[config.mk]
export PLATFORM = ihp-sg13g2
export DESIGN_NAME = inta_sequencer
export DESIGN_NICKNAME = d
export VERILOG_FILES = /design/src/rtl/pic_pkg.sv /design/src/rtl/pin_sync.sv /design/src/rtl/inta_sequencer.sv
export SDC_FILE = /design/constraint.sdc
export NUM_CORES = 1
export LEC_CHECK = 0
export BUFFER_PORTS_ARGS = -buffer_cell sg13g2_buf_2
export CAP_MARGIN = 20
export CORE_MARGIN = 24
export CORE_UTILIZATION = 40
export CTS_CLUSTER_SIZE = 6
export DETAILED_ROUTE_END_ITERATION = 10
export PLACE_DENSITY = 0.65
export SYNTH_ARGS = -nofsm -noshare
export SYNTH_HDL_FRONTEND = slang
export SYNTH_SLANG_ARGS = --single-unit
[constraint.sdc]
create_clock -name clk -period 2.6 [get_ports clk]
set_clock_uncertainty 0.15 [all_clocks]
set_input_delay 0.52 -clock clk [delete_from_list [all_inputs] [get_ports clk]]
set_output_delay 0.52 -clock clk [all_outputs]
set_load 0.05 [all_outputs]
[src/rtl/pic_pkg.sv]
// Shared definitions for the PIC blocks: acknowledge-sequencer states, the
// default spurious ID and a 3-to-8 one-hot decoder.
package pic_pkg;

  typedef enum logic [2:0] {
    StIdle,
    StAck1,
    StWait2,
    StAck2,
    StVec
  } inta_state_e;

  localparam logic [2:0] SpuriousIdDefault = 3'd7;

  function automatic logic [7:0] onehot8(input logic [2:0] idx);
    onehot8 = 8'h01 << idx;
  endfunction

endpackage

[src/rtl/pin_sync.sv]
// N-flop synchroniser for an asynchronous input pin, with an asynchronous
// active-low reset to a configurable idle level.
module pin_sync #(
  parameter int unsigned N        = 2,
  parameter logic        ResetVal = 1'b1
) (
  input  logic clk,
  input  logic rst_n,
  input  logic d_i,
  output logic q_o
);

  logic [N-1:0] sync_q;

  always_ff @(posedge clk or negedge rst_n) begin
    if (!rst_n) begin
      sync_q <= {N{ResetVal}};
    end else begin
      sync_q <= {sync_q[N-2:0], d_i};
    end
  end

  assign q_o = sync_q[N-1];

endmodule

[src/rtl/inta_sequencer.sv]
// Interrupt-acknowledge sequencer: raises INT, tracks the two INTA# pulses,
// latches the interrupt ID, strobes the in-service bit and drives the vector.
module inta_sequencer
  import pic_pkg::*;
#(
  parameter int unsigned SYNC_STAGES = 2,
  parameter logic [2:0]  SPURIOUS_ID = SpuriousIdDefault
) (
  input  logic       clk,
  input  logic       rst_n,
  input  logic       inta_n,
  input  logic       req_valid,
  input  logic [2:0] req_id,
  input  logic       vec_flag,
  input  logic [4:0] icw2_base,
  input  logic       aeoi,
  output logic       int_out,
  output logic       pulse1,
  output logic       pulse2,
  output logic [2:0] intr_id,
  output logic [7:0] isr_set,
  output logic [7:0] eoi_clr,
  output logic [7:0] data_out,
  output logic       data_oe
);

  logic cur_s;
  logic prev_q;
  logic fall;
  logic rise;

  pin_sync #(
    .N        (SYNC_STAGES),
    .ResetVal (1'b1)
  ) u_inta_sync (
    .clk   (clk),
    .rst_n (rst_n),
    .d_i   (inta_n),
    .q_o   (cur_s)
  );

  assign fall = prev_q & ~cur_s;
  assign rise = ~prev_q & cur_s;

  inta_state_e state_q;
  logic        int_out_q;
  logic        pulse1_q;
  logic        pulse2_q;
  logic [2:0]  intr_id_q;
  logic        spurious_q;
  logic [7:0]  isr_set_q;
  logic [7:0]  eoi_clr_q;
  logic [7:0]  data_out_q;
  logic        data_oe_q;

  always_ff @(posedge clk or negedge rst_n) begin
    if (!rst_n) begin
      state_q    <= StIdle;
      prev_q     <= 1'b1;
      int_out_q  <= 1'b0;
      pulse1_q   <= 1'b0;
      pulse2_q   <= 1'b0;
      intr_id_q  <= 3'd0;
      spurious_q <= 1'b0;
      isr_set_q  <= 8'h00;
      eoi_clr_q  <= 8'h00;
      data_out_q <= 8'h00;
      data_oe_q  <= 1'b0;
    end else begin
      prev_q    <= cur_s;
      pulse1_q  <= 1'b0;
      pulse2_q  <= 1'b0;
      isr_set_q <= 8'h00;
      eoi_clr_q <= 8'h00;
      unique case (state_q)
        StIdle: begin
          int_out_q <= req_valid;
          // A fall with no pending request is still acknowledged, as spurious.
          if (fall) begin
            state_q    <= StAck1;
            pulse1_q   <= 1'b1;
            int_out_q  <= 1'b0;
            intr_id_q  <= req_valid ? req_id : SPURIOUS_ID;
            spurious_q <= ~req_valid;
          end
        end
        StAck1: begin
          // In-service strobe trails pulse1 by a cycle so the strobes never overlap.
          isr_set_q <= spurious_q ? 8'h00 : onehot8(intr_id_q);
          state_q   <= StWait2;
        end
        StWait2: begin
          if (fall) begin
            state_q  <= StAck2;
            pulse2_q <= 1'b1;
          end
        end
        StAck2: begin
          data_oe_q  <= vec_flag;
          data_out_q <= vec_flag ? {icw2_base, intr_id_q} : 8'h00;
          state_q    <= StVec;
        end
        StVec: begin
          if (rise) begin
            eoi_clr_q  <= (aeoi && !spurious_q) ? onehot8(intr_id_q) : 8'h00;
            data_oe_q  <= 1'b0;
            data_out_q <= 8'h00;
            state_q    <= StIdle;
          end else begin
            data_oe_q  <= vec_flag;
            data_out_q <= vec_flag ? {icw2_base, intr_id_q} : 8'h00;
          end
        end
        default: state_q <= StIdle;
      endcase
    end
  end

  assign int_out  = int_out_q;
  assign pulse1   = pulse1_q;
  assign pulse2   = pulse2_q;
  assign intr_id  = intr_id_q;
  assign isr_set  = isr_set_q;
  assign eoi_clr  = eoi_clr_q;
  assign data_out = data_out_q;
  assign data_oe  = data_oe_q;

endmodule
* Yosys cells after proc, flatten, opt, wreduce, memory -nomap -nowiden
Index checks and enable logic that the tools add are counted.
** Operators by class
- Equality and inequality tests :: 7
- Shift operators :: 1
- Multiplexer cells :: 19
- Bitwise logic cells :: 5
- Reductions and logical operators :: 6
** Operator list (count)
- 8-bit 2-to-1 mux :: 7
- 8-bit one-hot mux with 2 select lines :: 1
- 3-bit one-hot mux with 5 select lines :: 1
- 3-bit 2-to-1 mux :: 4
- 1-bit by 3-bit left shift with 8-bit output, first input constant :: 1
- 3-bit by 2-bit equality test with 1-bit output, second input constant :: 2
- 2-bit inequality test, second input constant :: 3
- 1-bit 2-to-1 mux :: 5
- 3-bit by 1-bit equality test with 1-bit output, second input constant :: 1
- 3-bit equality test, second input constant :: 1
- 3-bit zero test :: 1
- 1-bit inverter :: 3
- 3-bit AND reduction :: 1
- 1-bit AND :: 2
- 1-bit one-hot mux with 2 select lines :: 1
- 2-bit AND reduction :: 1
- 2-bit nonzero test :: 1
- 1-bit logical AND :: 1
- 1-bit zero test :: 1
** Word-level totals
- Register bits after elaboration :: 38
- Output and inout port bits :: 31

* Depth between registers and ports, before layout
Gate-level depths: netlist (run 1).
- Word-level depth :: 5
- Mapped depth :: 5

* Hierarchy
From an unflattened synthesis (run 1), not the netlist that was laid out.
** Unflattened totals
- Cell total of the unflattened synthesis :: 160
- Area total of the unflattened synthesis :: 3108.1 µm²
** Modules (own cells, without submodules)
- inta_sequencer :: instances 1, cells an instance 156, area each 2995.6 µm²
- pin_sync :: instances 1, cells an instance 4, area each 112.5 µm²

* Least setup slack after synthesis (run 1)
OpenSTA, ideal clock, no wires.
- Path type :: input to register
- From :: input port vec_flag
- To :: register data_out_q[0], in the netlist data_out[0]
- Data arrival time :: 0.949 ns
- Required time :: 2.334 ns
- Path slack :: 1.385 ns
- Cell stages on the path :: 4
- Path buffers :: 1
- Path through :: buf_1 nand2_1 nor4_1 or3_1
** On the way
- Cells in the longest elaborated chain, start to end :: 3
** Ends and longest elaborated chain
- from (decl) :: line inta_sequencer.sv:14 : input logic vec_flag,
- 8-bit 2-to-1 mux (*) :: line inta_sequencer.sv:100, inta_sequencer.sv:111
- 8-bit 2-to-1 mux :: line inta_sequencer.sv:104 : if (rise) begin
- 8-bit one-hot mux with 2 select lines (*) :: line inta_sequencer.sv:75 : unique case (state_q)
- to (signal assigned) :: line inta_sequencer.sv:100 : data_out_q <= vec_flag ? {icw2_base, intr_id_q} : 8'h00;
- to (signal assigned) :: line inta_sequencer.sv:111 : data_out_q <= vec_flag ? {icw2_base, intr_id_q} : 8'h00;
- to (decl) :: line inta_sequencer.sv:53 : logic [7:0] data_out_q;
Every way passes the cells marked *; elsewhere a longest branch is shown, timed or not.
A chain may end at the register's enable or synchronous reset.

* Final worst setup path (run 1)
- From :: register state_q[1]
- To :: register eoi_clr_q[7], in the netlist eoi_clr[7]
** On the way
- Cells in the longest elaborated chain, start to end :: 2
** Ends and longest elaborated chain
- from (decl) :: line inta_sequencer.sv:45 : inta_state_e state_q;
- from (signal assigned) :: line inta_sequencer.sv:58 : state_q <= StIdle;
- from (signal assigned) :: line inta_sequencer.sv:80 : state_q <= StAck1;
- from (signal assigned) :: line inta_sequencer.sv:90 : state_q <= StWait2;
- 3-bit equality test :: line inta_sequencer.sv:75
- 8-bit 2-to-1 mux :: line inta_sequencer.sv:75
- to (signal assigned) :: line inta_sequencer.sv:105 : eoi_clr_q <= (aeoi && !spurious_q) ? onehot8(intr_id_q) : 8'h00;
- to (decl) :: line inta_sequencer.sv:52 : logic [7:0] eoi_clr_q;
No other way between the ends.

==> results of run 1 <==
==> metal layers <==
layer,up-vias,routed length (um)
Metal1,692,-
Metal2,582,3140
Metal3,30,2630
Metal4,0,129
Metal5,-,0
==> how the worst max path moves through the flow <==
stage	start	cells after the start	end	slack [ps]
floorplan	vec_flag	4	data_out[0]	1390
CTS	state_q[1]	4	eoi_clr[7]	1260
global route	state_q[1]	4	eoi_clr[0]	1130
detailed placement	aeoi	4	eoi_clr[7]	1080
finish	state_q[1]	4	eoi_clr[7]	1270
global placement	aeoi	4	eoi_clr[0]	1140
==> power breakdown <==
part           total [W]  internal (W)  switching, W
logic           0.000537      0.000168      0.000369
registers        0.00101      0.000957     0.0000534
clock network   0.000263      0.000129      0.000133
total            0.00181       0.00125      0.000556
==> sequential cells by signal, summed over array words and instances, names as in the netlist, 2 cells and up <==
register / count
state_q: 3
u_inta_sync.sync_q: 2
eoi_clr: 8
isr_set: 8
intr_id: 3
data_out: 8
==> final cells by class <==
class	count	area, sq um	area share [%]
inverter	16	87.1	2.43
clock buffer	9	131	3.64
timing repair buffer	63	537	15.0
multi-input combinational	91	962	26.8
sequential	38	1860	51.9
clock inverter	2	10.9	0.303
==> synthesized netlist by cell type, drive strengths merged <==
| library cell | instances |
|---|---|
| a221oi | 9 |
| and2 | 1 |
| buf | 12 |
| dfrbpq | 38 |
| inv | 16 |
| mux2 | 4 |
| nand2 | 10 |
| nand2b | 7 |
| nand3 | 3 |
| nand3b | 1 |
| nand4 | 1 |
| nor2 | 18 |
| nor2b | 3 |
| nor3 | 10 |
| nor4 | 11 |
| o21ai | 2 |
| or2 | 1 |
| or3 | 9 |
| xnor2 | 1 |
==> cells by family after synthesis <==
kind of cell	after synthesis	share of synthesized area (%)
compound gates	11	4.84
buf+inv	28	8.15
flops	38	60.6
xor+xnor	1	0.472
mux	4	2.36
simple gates	75	23.6
==> through the flow <==
step	utilization, %	hold slack, ps
floorplan	-	33.6
global placement	47.5	35.6
detailed placement	47.5	35.0
CTS	49.4	46.8
global route	49.4	51.0
finish	49.4	46.6
==> Flow_metrics.wiki, run 1 <==
{| class="wikitable"
! Metric !! Value
|-
| Net count after synthesis || around 170
|-
| Total number of H-tree levels || 3
|-
| Leakage power summed over all cells || 245 nW
|-
| Area post-placement || 3450 sq um
|-
| Number of buffers created by CTS || 9
|-
| First-pass GRT wire length || around 9300 um
|-
| Root buffer selected by CTS || sg13g2_buf_4
|-
| Max rail drop VDD || a little under 0.003 V
|-
| Run status || finished clean
|-
| Number of cells traversed by the worst hold path || 0
|-
| Core area || around 7300 sq um
|-
| Die Width || between 100 and 150 um
|-
| Critical path cell sequence || buf_1, nor2_2, nand4_1, nor3_1
|-
| Critical Setup Path Class || reg -> reg
|-
| Number of vias after detailed routing || ~1300
|-
| Cts repair resizes || 0
|-
| Number of input and output port buffers inserted || between 40 and 50
|-
| Synthesized netlist cell count || around 160
|-
| Share of the synthesized area in the top cell type || 60.6%
|-
| Number of different library cells in the post-synthesis netlist || 27
|-
| Number of DRC violations after detailed routing || 0
|-
| WP data required || about 2500 ps
|-
| Origin of the critical flop-to-flop path || state_q[1]
|-
| Total routing usage reported by global routing || 4.67%
|-
| Largest net degree at the start of global routing || 9
|-
| TritonRoute pass-1 iters || 4
|-
| Area added between synthesis and finish || 16.8%
|-
| Tapcells inserted || 0
|-
| GR Overflow Total || 0
|-
| Total power density per cell area || just over 500 nW/um^2
|-
| Post-synthesis sequential area ratio || around three fifths
|-
| Most used cells in the layout excluding fill and tap cells || sg13g2_buf_2, sg13g2_dfrbpq_1, sg13g2_buf_1
|-
| Max Fanout on Critical Path || 8
|-
| Cells taking the most area after synthesis || sg13g2_dfrbpq_1, sg13g2_a221oi_1, sg13g2_nor2_1
|-
| Kind of path behind the tightest hold check || reg -> reg
|-
| Type of origin of the critical path || flip-flop
|-
| Kind of cell adding the most delay to the critical path || simple AND/OR/NAND/NOR gates
|-
| Number of antenna diodes || 0
|-
| Stage delay of the slowest cell on the critical path || between 300 and 400 ps
|-
| Number of hold violations in the final report || 0
|-
| First-iteration detailed-routing DRC count || 90
|-
| Cell Count, Final, Fillers Out || between 200 and 250
|-
| Area of the mapped netlist || a little over 3000 sq um
|-
| Arrival time worst endpoint || around 1300 ps
|-
| Leading cell type in the layout, fill and taps excluded || sg13g2_buf_2
|-
| Worst reg2reg path endpoint || eoi_clr[7]
|-
| DP Wirelength || around 4700 um
|-
| Least setup slack across all paths after layout || 1270 ps
|-
| Number of sinks driven by the clock tree || 38
|-
| Post-CTS Hold Buffers || 0
|-
| Final count of pins violating max slew || 0
|-
| Final critical-path share of the clock period || 51.2%
|-
| Antenna-violating nets left || 0
|-
| # rows || 22
|-
| Worst Tran Pin Value || between 400 and 500 ps
|-
| Setup repair after global routing missed its margin || no
|-
| Number of global-route vias before repair || between 1000 and 1500
|-
| Layout net count || around 230
|-
| Hold path endpoint || u_inta_sync.sync_q[1]
|-
| Metal3 track demand over resource in global routing || between 7 and 8%
|-
| Number of antenna violations at the first check in global routing || 0
|-
| Area of the die || 18400 sq um
|-
| Worst-case setup slack after placement || approximately 1100 ps
|-
| Initial cell density of the core || between 40% and 50%
|-
| FF-to-FF path depth || 4
|-
| Placer congestion estimate || just under 0.5
|-
| Routed length per instance || 27.0 um
|-
| Synthesis warning total || 1
|-
| Count of buffering cells on the critical path with inverters included || 1
|-
| Buffer count from post-CTS setup fixing || 0
|-
| Y dimension of the die || 136 um
|-
| Final-layout fill cell count || 429
|-
| Cell with the biggest individual delay on the critical path || sg13g2_nand4_1
|-
| Average footprint of a synthesized cell || roughly 20 sq um
|-
| Layout cell share with drive strength beyond 1 || a little over a quarter
|-
| Clock tree from TritonCTS || built
|-
| Total negative slack for setup checks || 0 ps
|-
| Flip-flop and latch count after synthesis || 38
|-
| Hold_sp || u_inta_sync.sync_q[0]
|-
| Grt Metal4 use || 0%
|-
| Layer with the highest usage after global routing || Metal2
|-
| FF-to-FF setup slack || approximately 1300 ps
|-
| Power consumption || roughly 0.0018 W
|-
| Final critical delay including setup and external delays || 1330 ps
|-
| Cell area after layout || 3590 sq um
|-
| Metal2 Track Usage GR || roughly 12%
|-
| Worst-path clk slew || ~50 ps
|-
| Count of max-cap constraint violations || 0
|-
| Maximum clock rate || 751 MHz
|-
| Worst slew slack as a fraction of its limit || between 80% and 90%
|-
| Ports placed on the boundary || between 40 and 50
|-
| Number of buffers on the longest clock path || 2
|-
| Max-fanout violation count || 0
|-
| Vias per Instance || roughly 6.0
|-
| Cells after DPL || roughly 210
|-
| Total setup violations reported at the end of the flow || 0
|-
| Kind of end point of the critical path || flip-flop
|-
| Clock latency on the worst-skew pair || between 200 and 250 ps
|-
| Post-synthesis cell type with the largest combined area || sg13g2_dfrbpq_1
|-
| Overall routed net length || a little under 6000 um
|}
(Power assumes the default switching activity.)
==> run 2: changes to the inputs <==
==> constraint.sdc (replaced) <==
create_clock -name clk -period 1.4 [get_ports clk]
set_clock_uncertainty 0.15 [all_clocks]
set_input_delay 0.28 -clock clk [delete_from_list [all_inputs] [get_ports clk]]
set_output_delay 0.28 -clock clk [all_outputs]
set_load 0.05 [all_outputs]
==> Flow_metrics.wiki, run 2 (synthesis results as in run 1) <==
{| class="wikitable"
! Metric !! Value
|-
| Run status || finished clean
|-
| Total number of H-tree levels || 3 (unchanged)
|-
| Overall routed net length || 5990 um (+1.4%)
|-
| Count of max-cap constraint violations || 0 (unchanged)
|-
| Routed length per instance || 27.1 um (+0.49%)
|-
| Number of vias after detailed routing || 1331 (+2.1%)
|-
| Ports placed on the boundary || 45 (unchanged)
|-
| Endpoint of the worst setup timing path || data_out[0]
|-
| Critical path cell sequence || nand3b_1, buf_1, nor2_1, or3_1
|-
| Clock latency on the worst-skew pair || 220 ps (about the same)
|-
| Y dimension of the die || 136 um (unchanged)
|-
| Clock tree from TritonCTS || built
|-
| Root buffer selected by CTS || sg13g2_buf_4
|-
| Cells after DPL || 209 (+0.48%)
|-
| Kind of end point of the critical path || flip-flop
|-
| TritonRoute pass-1 iters || 4 (unchanged)
|-
| WP data required || 1360 ps (-1160 ps)
|-
| Critical Setup Path Class || reg -> reg
|-
| WHS || 46.2 ps (-0.425 ps)
|-
| Total routing usage reported by global routing || 4.69% (+0.017 points)
|-
| Worst slew slack as a fraction of its limit || 86.8% (+2.8 points)
|-
| Worst reg2reg path endpoint || data_out[0]
|-
| # rows || 22 (unchanged)
|-
| Buffer count from post-CTS setup fixing || 0 (unchanged)
|-
| Largest net degree at the start of global routing || 9 (unchanged)
|-
| Number of buffers created by CTS || 9 (unchanged)
|-
| Launch point of the worst path || state_q[0]
|-
| Cell area after layout || 3610 sq um (+0.66%)
|-
| Placer congestion estimate || 0.492 (+0.68%)
|-
| Antenna-violating nets left || 0 (unchanged)
|-
| Layout cell share with drive strength beyond 1 || 27.1% (-0.25 points)
|-
| Area added between synthesis and finish || 17.5%
|-
| Cell Count, Final, Fillers Out || 221 (+0.91%)
|-
| Origin of the critical flop-to-flop path || state_q[0]
|-
| Leakage power summed over all cells || 244 nW (-0.44%)
|-
| Vias per Instance || 6.02 (+1.1%)
|-
| Number of hold violations in the final report || 0 (unchanged)
|-
| Area post-placement || 3450 sq um (+0.21%)
|-
| Stage delay of the slowest cell on the critical path || 340 ps (-30 ps)
|-
| Total power density per cell area || 928 nW/um^2 (+84%)
|-
| Total negative slack for setup checks || 0 ps (unchanged)
|-
| Area of the die || 18400 sq um (unchanged)
|-
| GR Overflow Total || 0 (unchanged)
|-
| Total setup violations reported at the end of the flow || 0 (unchanged)
|-
| Cell with the biggest individual delay on the critical path || sg13g2_nand3b_1
|-
| Number of DRC violations after detailed routing || 0 (unchanged)
|-
| Most used cells in the layout excluding fill and tap cells || sg13g2_buf_2, sg13g2_dfrbpq_1, sg13g2_buf_1
|-
| Count of buffering cells on the critical path with inverters included || 1 (unchanged)
|-
| Max Fanout on Critical Path || 8 (unchanged)
|-
| First-pass GRT wire length || 9190 um (-0.93%)
|-
| Die Width || 136 um (unchanged)
|-
| Max-fanout violation count || 0 (unchanged)
|-
| Kind of path behind the tightest hold check || reg -> reg
|-
| Maximum clock rate || 816 MHz (+8.7%)
|-
| Utilization after layout || 49.7% (+0.32 points)
|-
| Max rail drop VDD || 0.00652 V (+120%)
|-
| Final count of pins violating max slew || 0 (unchanged)
|-
| Kind of cell adding the most delay to the critical path || simple AND/OR/NAND/NOR gates
|-
| Arrival time worst endpoint || 1180 ps (-70 ps)
|-
| Cts repair resizes || 0 (unchanged)
|-
| Setup repair after global routing missed its margin || no
|-
| Final critical-path share of the clock period || 87.5% (+36 points)
|-
| Number of stages on the worst setup path || 4 (unchanged)
|-
| Number of antenna diodes || 0 (unchanged)
|-
| Number of global-route vias before repair || 1368 (-1.1%)
|-
| Post-CTS Hold Buffers || 0 (unchanged)
|-
| Number of sinks driven by the clock tree || 38 (unchanged)
|-
| Number of antenna violations at the first check in global routing || 0 (unchanged)
|-
| DP Wirelength || 4690 um (-0.13%)
|-
| Leading cell type in the layout, fill and taps excluded || sg13g2_buf_2
|-
| Tapcells inserted || 0 (unchanged)
|-
| Type of origin of the critical path || flip-flop
|-
| Initial cell density of the core || 42.3% (unchanged)
|-
| First-iteration detailed-routing DRC count || 93 (+3.3%)
|-
| Final critical delay including setup and external delays || 1220 ps (-107 ps)
|-
| Layout net count || 235 (+0.86%)
|-
| Number of input and output port buffers inserted || 44 (unchanged)
|-
| FF-to-FF setup slack || 180 ps (-1090 ps)
|-
| Worst Tran Pin Value || 331 ps (-69.7 ps)
|-
| Number of buffers on the longest clock path || 2 (unchanged)
|-
| Worst-path clk slew || 40 ps (about the same)
|-
| Core area || 7260 sq um (unchanged)
|-
| FF-to-FF path depth || 4 (unchanged)
|}
## run 2: changes by cell type in the layout (fill, tap and decap cells not counted)
cell	delta
sg13g2_dlygate4sd3_1	+1
sg13g2_buf_1	+1
## run 2: through the flow
| step | power, W | worst slack [ps] |
|---|---|---|
| final | 0.00335 | 175 |
| after global routing | 0.00352 | 57.8 |
| after detailed placement | 0.00291 | 195 |
| after CTS | 0.00339 | 179 |
| after global placement | 0.00288 | 251 |
| after floorplan | 0.00263 | 335 |
## run 2: how the worst min path moves through the flow
stage,endpoint,slack (ps),cells past startpoint,startpoint
5_1_grt,u_inta_sync.sync_q[1],50,0,u_inta_sync.sync_q[0]
6_report,u_inta_sync.sync_q[1],50,0,u_inta_sync.sync_q[0]
3_3_place_gp,u_inta_sync.sync_q[1],40,0,u_inta_sync.sync_q[0]
4_1_cts,u_inta_sync.sync_q[0],8,2,inta_n
3_5_place_dp,u_inta_sync.sync_q[1],40,0,u_inta_sync.sync_q[0]
2_1_floorplan,u_inta_sync.sync_q[1],30,0,u_inta_sync.sync_q[0]
## run 2: layout make-up
type	instances	area, sq um
Multi-Input combinational cell	91	962
Sequential cell	38	1860
Clock inverter	2	10.9
Timing Repair Buffer	65	561
Fill cell	434	3650
Clock buffer	9	131
Inverter	16	87.1
## run 2: metal layers
layer	vias up	wire length [um]	GRT usage (%)
Metal5	-	0	0
Metal4	0	152	0.0254
Metal3	31	2750	7.44
Metal2	609	3080	11.8
Metal1	691	-	-
## run 2: power breakdown
part	internal [W]	switching, W	total (W)
Sequential	0.00178	0.000131	0.00191
Combinational	0.000312	0.000662	0.000974
Clock	0.000239	0.000231	0.000470
==> run 3: changes to the inputs <==
--- a/config.mk
+++ b/config.mk
@@ -12,6 +12,7 @@
 export CTS_CLUSTER_SIZE = 6
 export DETAILED_ROUTE_END_ITERATION = 10
 export PLACE_DENSITY = 0.65
+export SETUP_SLACK_MARGIN = 0.2
 export SYNTH_ARGS = -nofsm -noshare
 export SYNTH_HDL_FRONTEND = slang
 export SYNTH_SLANG_ARGS = --single-unit
==> constraint.sdc (replaced) <==
create_clock -name clk -period 1.36 [get_ports clk]
set_clock_uncertainty 0.15 [all_clocks]
set_input_delay 0.272 -clock clk [delete_from_list [all_inputs] [get_ports clk]]
set_output_delay 0.272 -clock clk [all_outputs]
set_load 0.05 [all_outputs]
==> Flow_metrics.wiki, run 3 (synthesis results as in run 1) <==
{| class="wikitable"
! Metric !! Value
|-
| Count of max-cap constraint violations || 0 (unchanged)
|-
| Number of buffers on the longest clock path || 2 (unchanged)
|-
| Total routing usage reported by global routing || 4.63% (-0.056 points)
|-
| DP Wirelength || 4620 um (-1.5%)
|-
| Tapcells inserted || 0 (unchanged)
|-
| Layout cell share with drive strength beyond 1 || 30.0% (+2.8 points)
|-
| # rows || 22 (unchanged)
|-
| Worst-path clk slew || 40 ps (about the same)
|-
| First-iteration detailed-routing DRC count || 162 (+74%)
|-
| Total negative slack for setup checks || 0 ps (unchanged)
|-
| GR Overflow Total || 0 (unchanged)
|-
| Routed length per instance || 26.2 um (-3.2%)
|-
| Die Width || 136 um (unchanged)
|-
| Most used cells in the layout excluding fill and tap cells || sg13g2_buf_2, sg13g2_dfrbpq_1, sg13g2_buf_1
|-
| Critical Setup Path Class || reg -> reg
|-
| Number of DRC violations after detailed routing || 0 (unchanged)
|-
| Metal3 Routed Length || 2600 um (-5.4%)
|-
| Vias per Instance || 5.86 (-2.6%)
|-
| Internal power || 0.00244 W (+4.7%)
|-
| Worst reg2reg path endpoint || data_oe
|-
| Ports placed on the boundary || 45 (unchanged)
|-
| Leakage power summed over all cells || 242 nW (-0.96%)
|-
| Total power density per cell area || 947 nW/um^2 (+2.0%)
|-
| Placer congestion estimate || 0.496 (+0.73%)
|-
| FF-to-FF setup slack || 270 ps (+90 ps)
|-
| Number of hold violations in the final report || 0 (unchanged)
|-
| Kind of path behind the tightest hold check || reg -> reg
|-
| Total number of H-tree levels || 3 (unchanged)
|-
| Number of antenna diodes || 0 (unchanged)
|-
| Arrival time worst endpoint || 1050 ps (-130 ps)
|-
| Largest net degree at the start of global routing || 9 (unchanged)
|-
| Origin of the critical flop-to-flop path || state_q[1]
|-
| Least setup slack across all paths after layout || 266 ps (+90.7 ps)
|-
| Number of antenna violations at the first check in global routing || 0 (unchanged)
|-
| Setup repair after global routing missed its margin || no
|-
| Final count of pins violating max slew || 0 (unchanged)
|-
| DRT Metal2 WL || 3180 um (+3.1%)
|-
| Max rail drop VDD || 0.00737 V (+13%)
|-
| Number of global-route vias before repair || 1432 (+4.7%)
|-
| Total setup violations reported at the end of the flow || 0 (unchanged)
|-
| TritonRoute pass-1 iters || 4 (unchanged)
|-
| Clock latency on the worst-skew pair || 220 ps (about the same)
|-
| Number of input and output port buffers inserted || 44 (unchanged)
|-
| Switching share of total power || 30.5% (-0.084 points)
|-
| First-pass GRT wire length || 9140 um (-0.56%)
|-
| Y dimension of the die || 136 um (unchanged)
|-
| Number of vias after detailed routing || 1331 (unchanged)
|-
| Run status || finished clean
|-
| WP data required || 1320 ps (-40 ps)
|-
| Number of buffers created by CTS || 9 (unchanged)
|-
| Switching power of the nets || 0.00107 W (+4.3%)
|-
| Max Fanout on Critical Path || 8 (unchanged)
|-
| Endpoint of the worst setup timing path || data_oe
|-
| Core area || 7260 sq um (unchanged)
|-
| Layout net count || 241 (+2.6%)
|-
| Clock tree from TritonCTS || built
|-
| Final-layout fill cell count || 416 (-4.1%)
|-
| Type of origin of the critical path || flip-flop
|-
| Area of the die || 18400 sq um (unchanged)
|-
| Worst-case setup slack after placement || 189 ps (-6.08 ps)
|-
| Area added between synthesis and finish || 20.5%
|-
| Number of sinks driven by the clock tree || 38 (unchanged)
|-
| Kind of end point of the critical path || flip-flop
|-
| Routed length on Metal4 || 172 um (+13%)
|-
| Part of the power in combinational logic || 29.7% (+0.6 points)
|-
| Worst slew slack as a fraction of its limit || 90.3% (+3.5 points)
|-
| Maximum clock rate || 914 MHz (+12%)
|-
| Reg power frac || 56.3% (-0.6 points)
|-
| Launch point of the worst path || state_q[1]
|-
| Final critical-path share of the clock period || 80.5% (-7.0 points)
|-
| Clock network fraction of design power || 13.9% (about the same)
|-
| Max-fanout violation count || 0 (unchanged)
|-
| Leading cell type in the layout, fill and taps excluded || sg13g2_buf_2
|-
| Root buffer selected by CTS || sg13g2_buf_4
|-
| Number of cells traversed by the worst hold path || 0 (unchanged)
|-
| Final critical delay including setup and external delays || 1090 ps (-131 ps)
|-
| Worst Tran Pin Value || 243 ps (-88.0 ps)
|-
| Antenna-violating nets left || 0 (unchanged)
|-
| Initial cell density of the core || 42.3% (unchanged)
|-
| FF-to-FF path depth || 4 (unchanged)
|-
| Overall routed net length || 5950 um (-0.58%)
|}
==> run 3: cell types whose count changed in the layout (fill, tap and decap cells not counted), sizes merged <==
| cell | previous run | this run |
|---|---|---|
| buf | 73 | 79 |
==> run 3: repair_timing <==
action | in CTS | in global routing
endpoints found under the setup margin | 0 | 11
hold buffers | 1 | 0
setup buffers | 0 | 6
gates resized for setup | 0 | 9
hold endpoints to repair | 1 | 0
==> run 3: through the flow <==
| step | hold slack [ps] | total power (W) | utilization, % | area (sq um) | cells |
|---|---|---|---|---|---|
| 2_1_floorplan | 33.6 | 0.00271 | - | 3070 | 157 |
| 3_5_place_dp | 34.2 | 0.00300 | 47.8 | 3470 | 209 |
| 5_1_grt | 55.8 | 0.00368 | 51.0 | 3710 | 227 |
| 3_3_place_gp | 34.3 | 0.00297 | 47.8 | 3470 | 209 |
| 4_1_cts | 45.3 | 0.00349 | 50.0 | 3630 | 221 |
| 6_report | 43.5 | 0.00351 | 51.0 | 3710 | 227 |
==> run 3: worst min-delay path by stage <==
stage | slack, ps | end | from
after floorplan | 30 | u_inta_sync.sync_q[1] | u_inta_sync.sync_q[0]
after global placement | 30 | u_inta_sync.sync_q[1] | u_inta_sync.sync_q[0]
after detailed placement | 30 | u_inta_sync.sync_q[1] | u_inta_sync.sync_q[0]
after CTS | 50 | u_inta_sync.sync_q[1] | u_inta_sync.sync_q[0]
after global routing | 60 | u_inta_sync.sync_q[1] | u_inta_sync.sync_q[0]
final | 40 | u_inta_sync.sync_q[1] | u_inta_sync.sync_q[0]
==> run 3: metal layers <==
layer | track usage [%] | share of wire, %
Metal5 | 0 | 0
Metal4 | 0.102 | 2.9
Metal3 | 7.38 | 44
Metal2 | 11.5 | 53
==> run 3: power groups by stage <==
stage | clock network (W) | logic [W] | registers (W)
global route | 0.000555 | 0.00113 | 0.00200
detailed placement | 0 | 0.00101 | 0.00199
global placement | 0 | 0.000997 | 0.00198
CTS | 0.000506 | 0.00102 | 0.00197
finish | 0.000489 | 0.00104 | 0.00198
floorplan | 0 | 0.000462 | 0.00224
==> run 3: worst max-delay path, stage by stage, from the launching register on <==
cell	delay (ps)
sg13g2_dfrbpq_1	260
sg13g2_buf_1	130
sg13g2_buf_1	180
sg13g2_a221oi_1	110
sg13g2_or3_1	150
==> run 3: layout make-up <==
cell class | count | area [sq um] | share of cell area [%]
sequential | 38 | 1870 | 50.4
multi-input combinational | 91 | 973 | 26.2
timing repair buffer | 71 | 635 | 17.1
clock buffer | 9 | 131 | 3.53
inverter | 16 | 87.1 | 2.35
clock inverter | 2 | 10.9 | 0.294
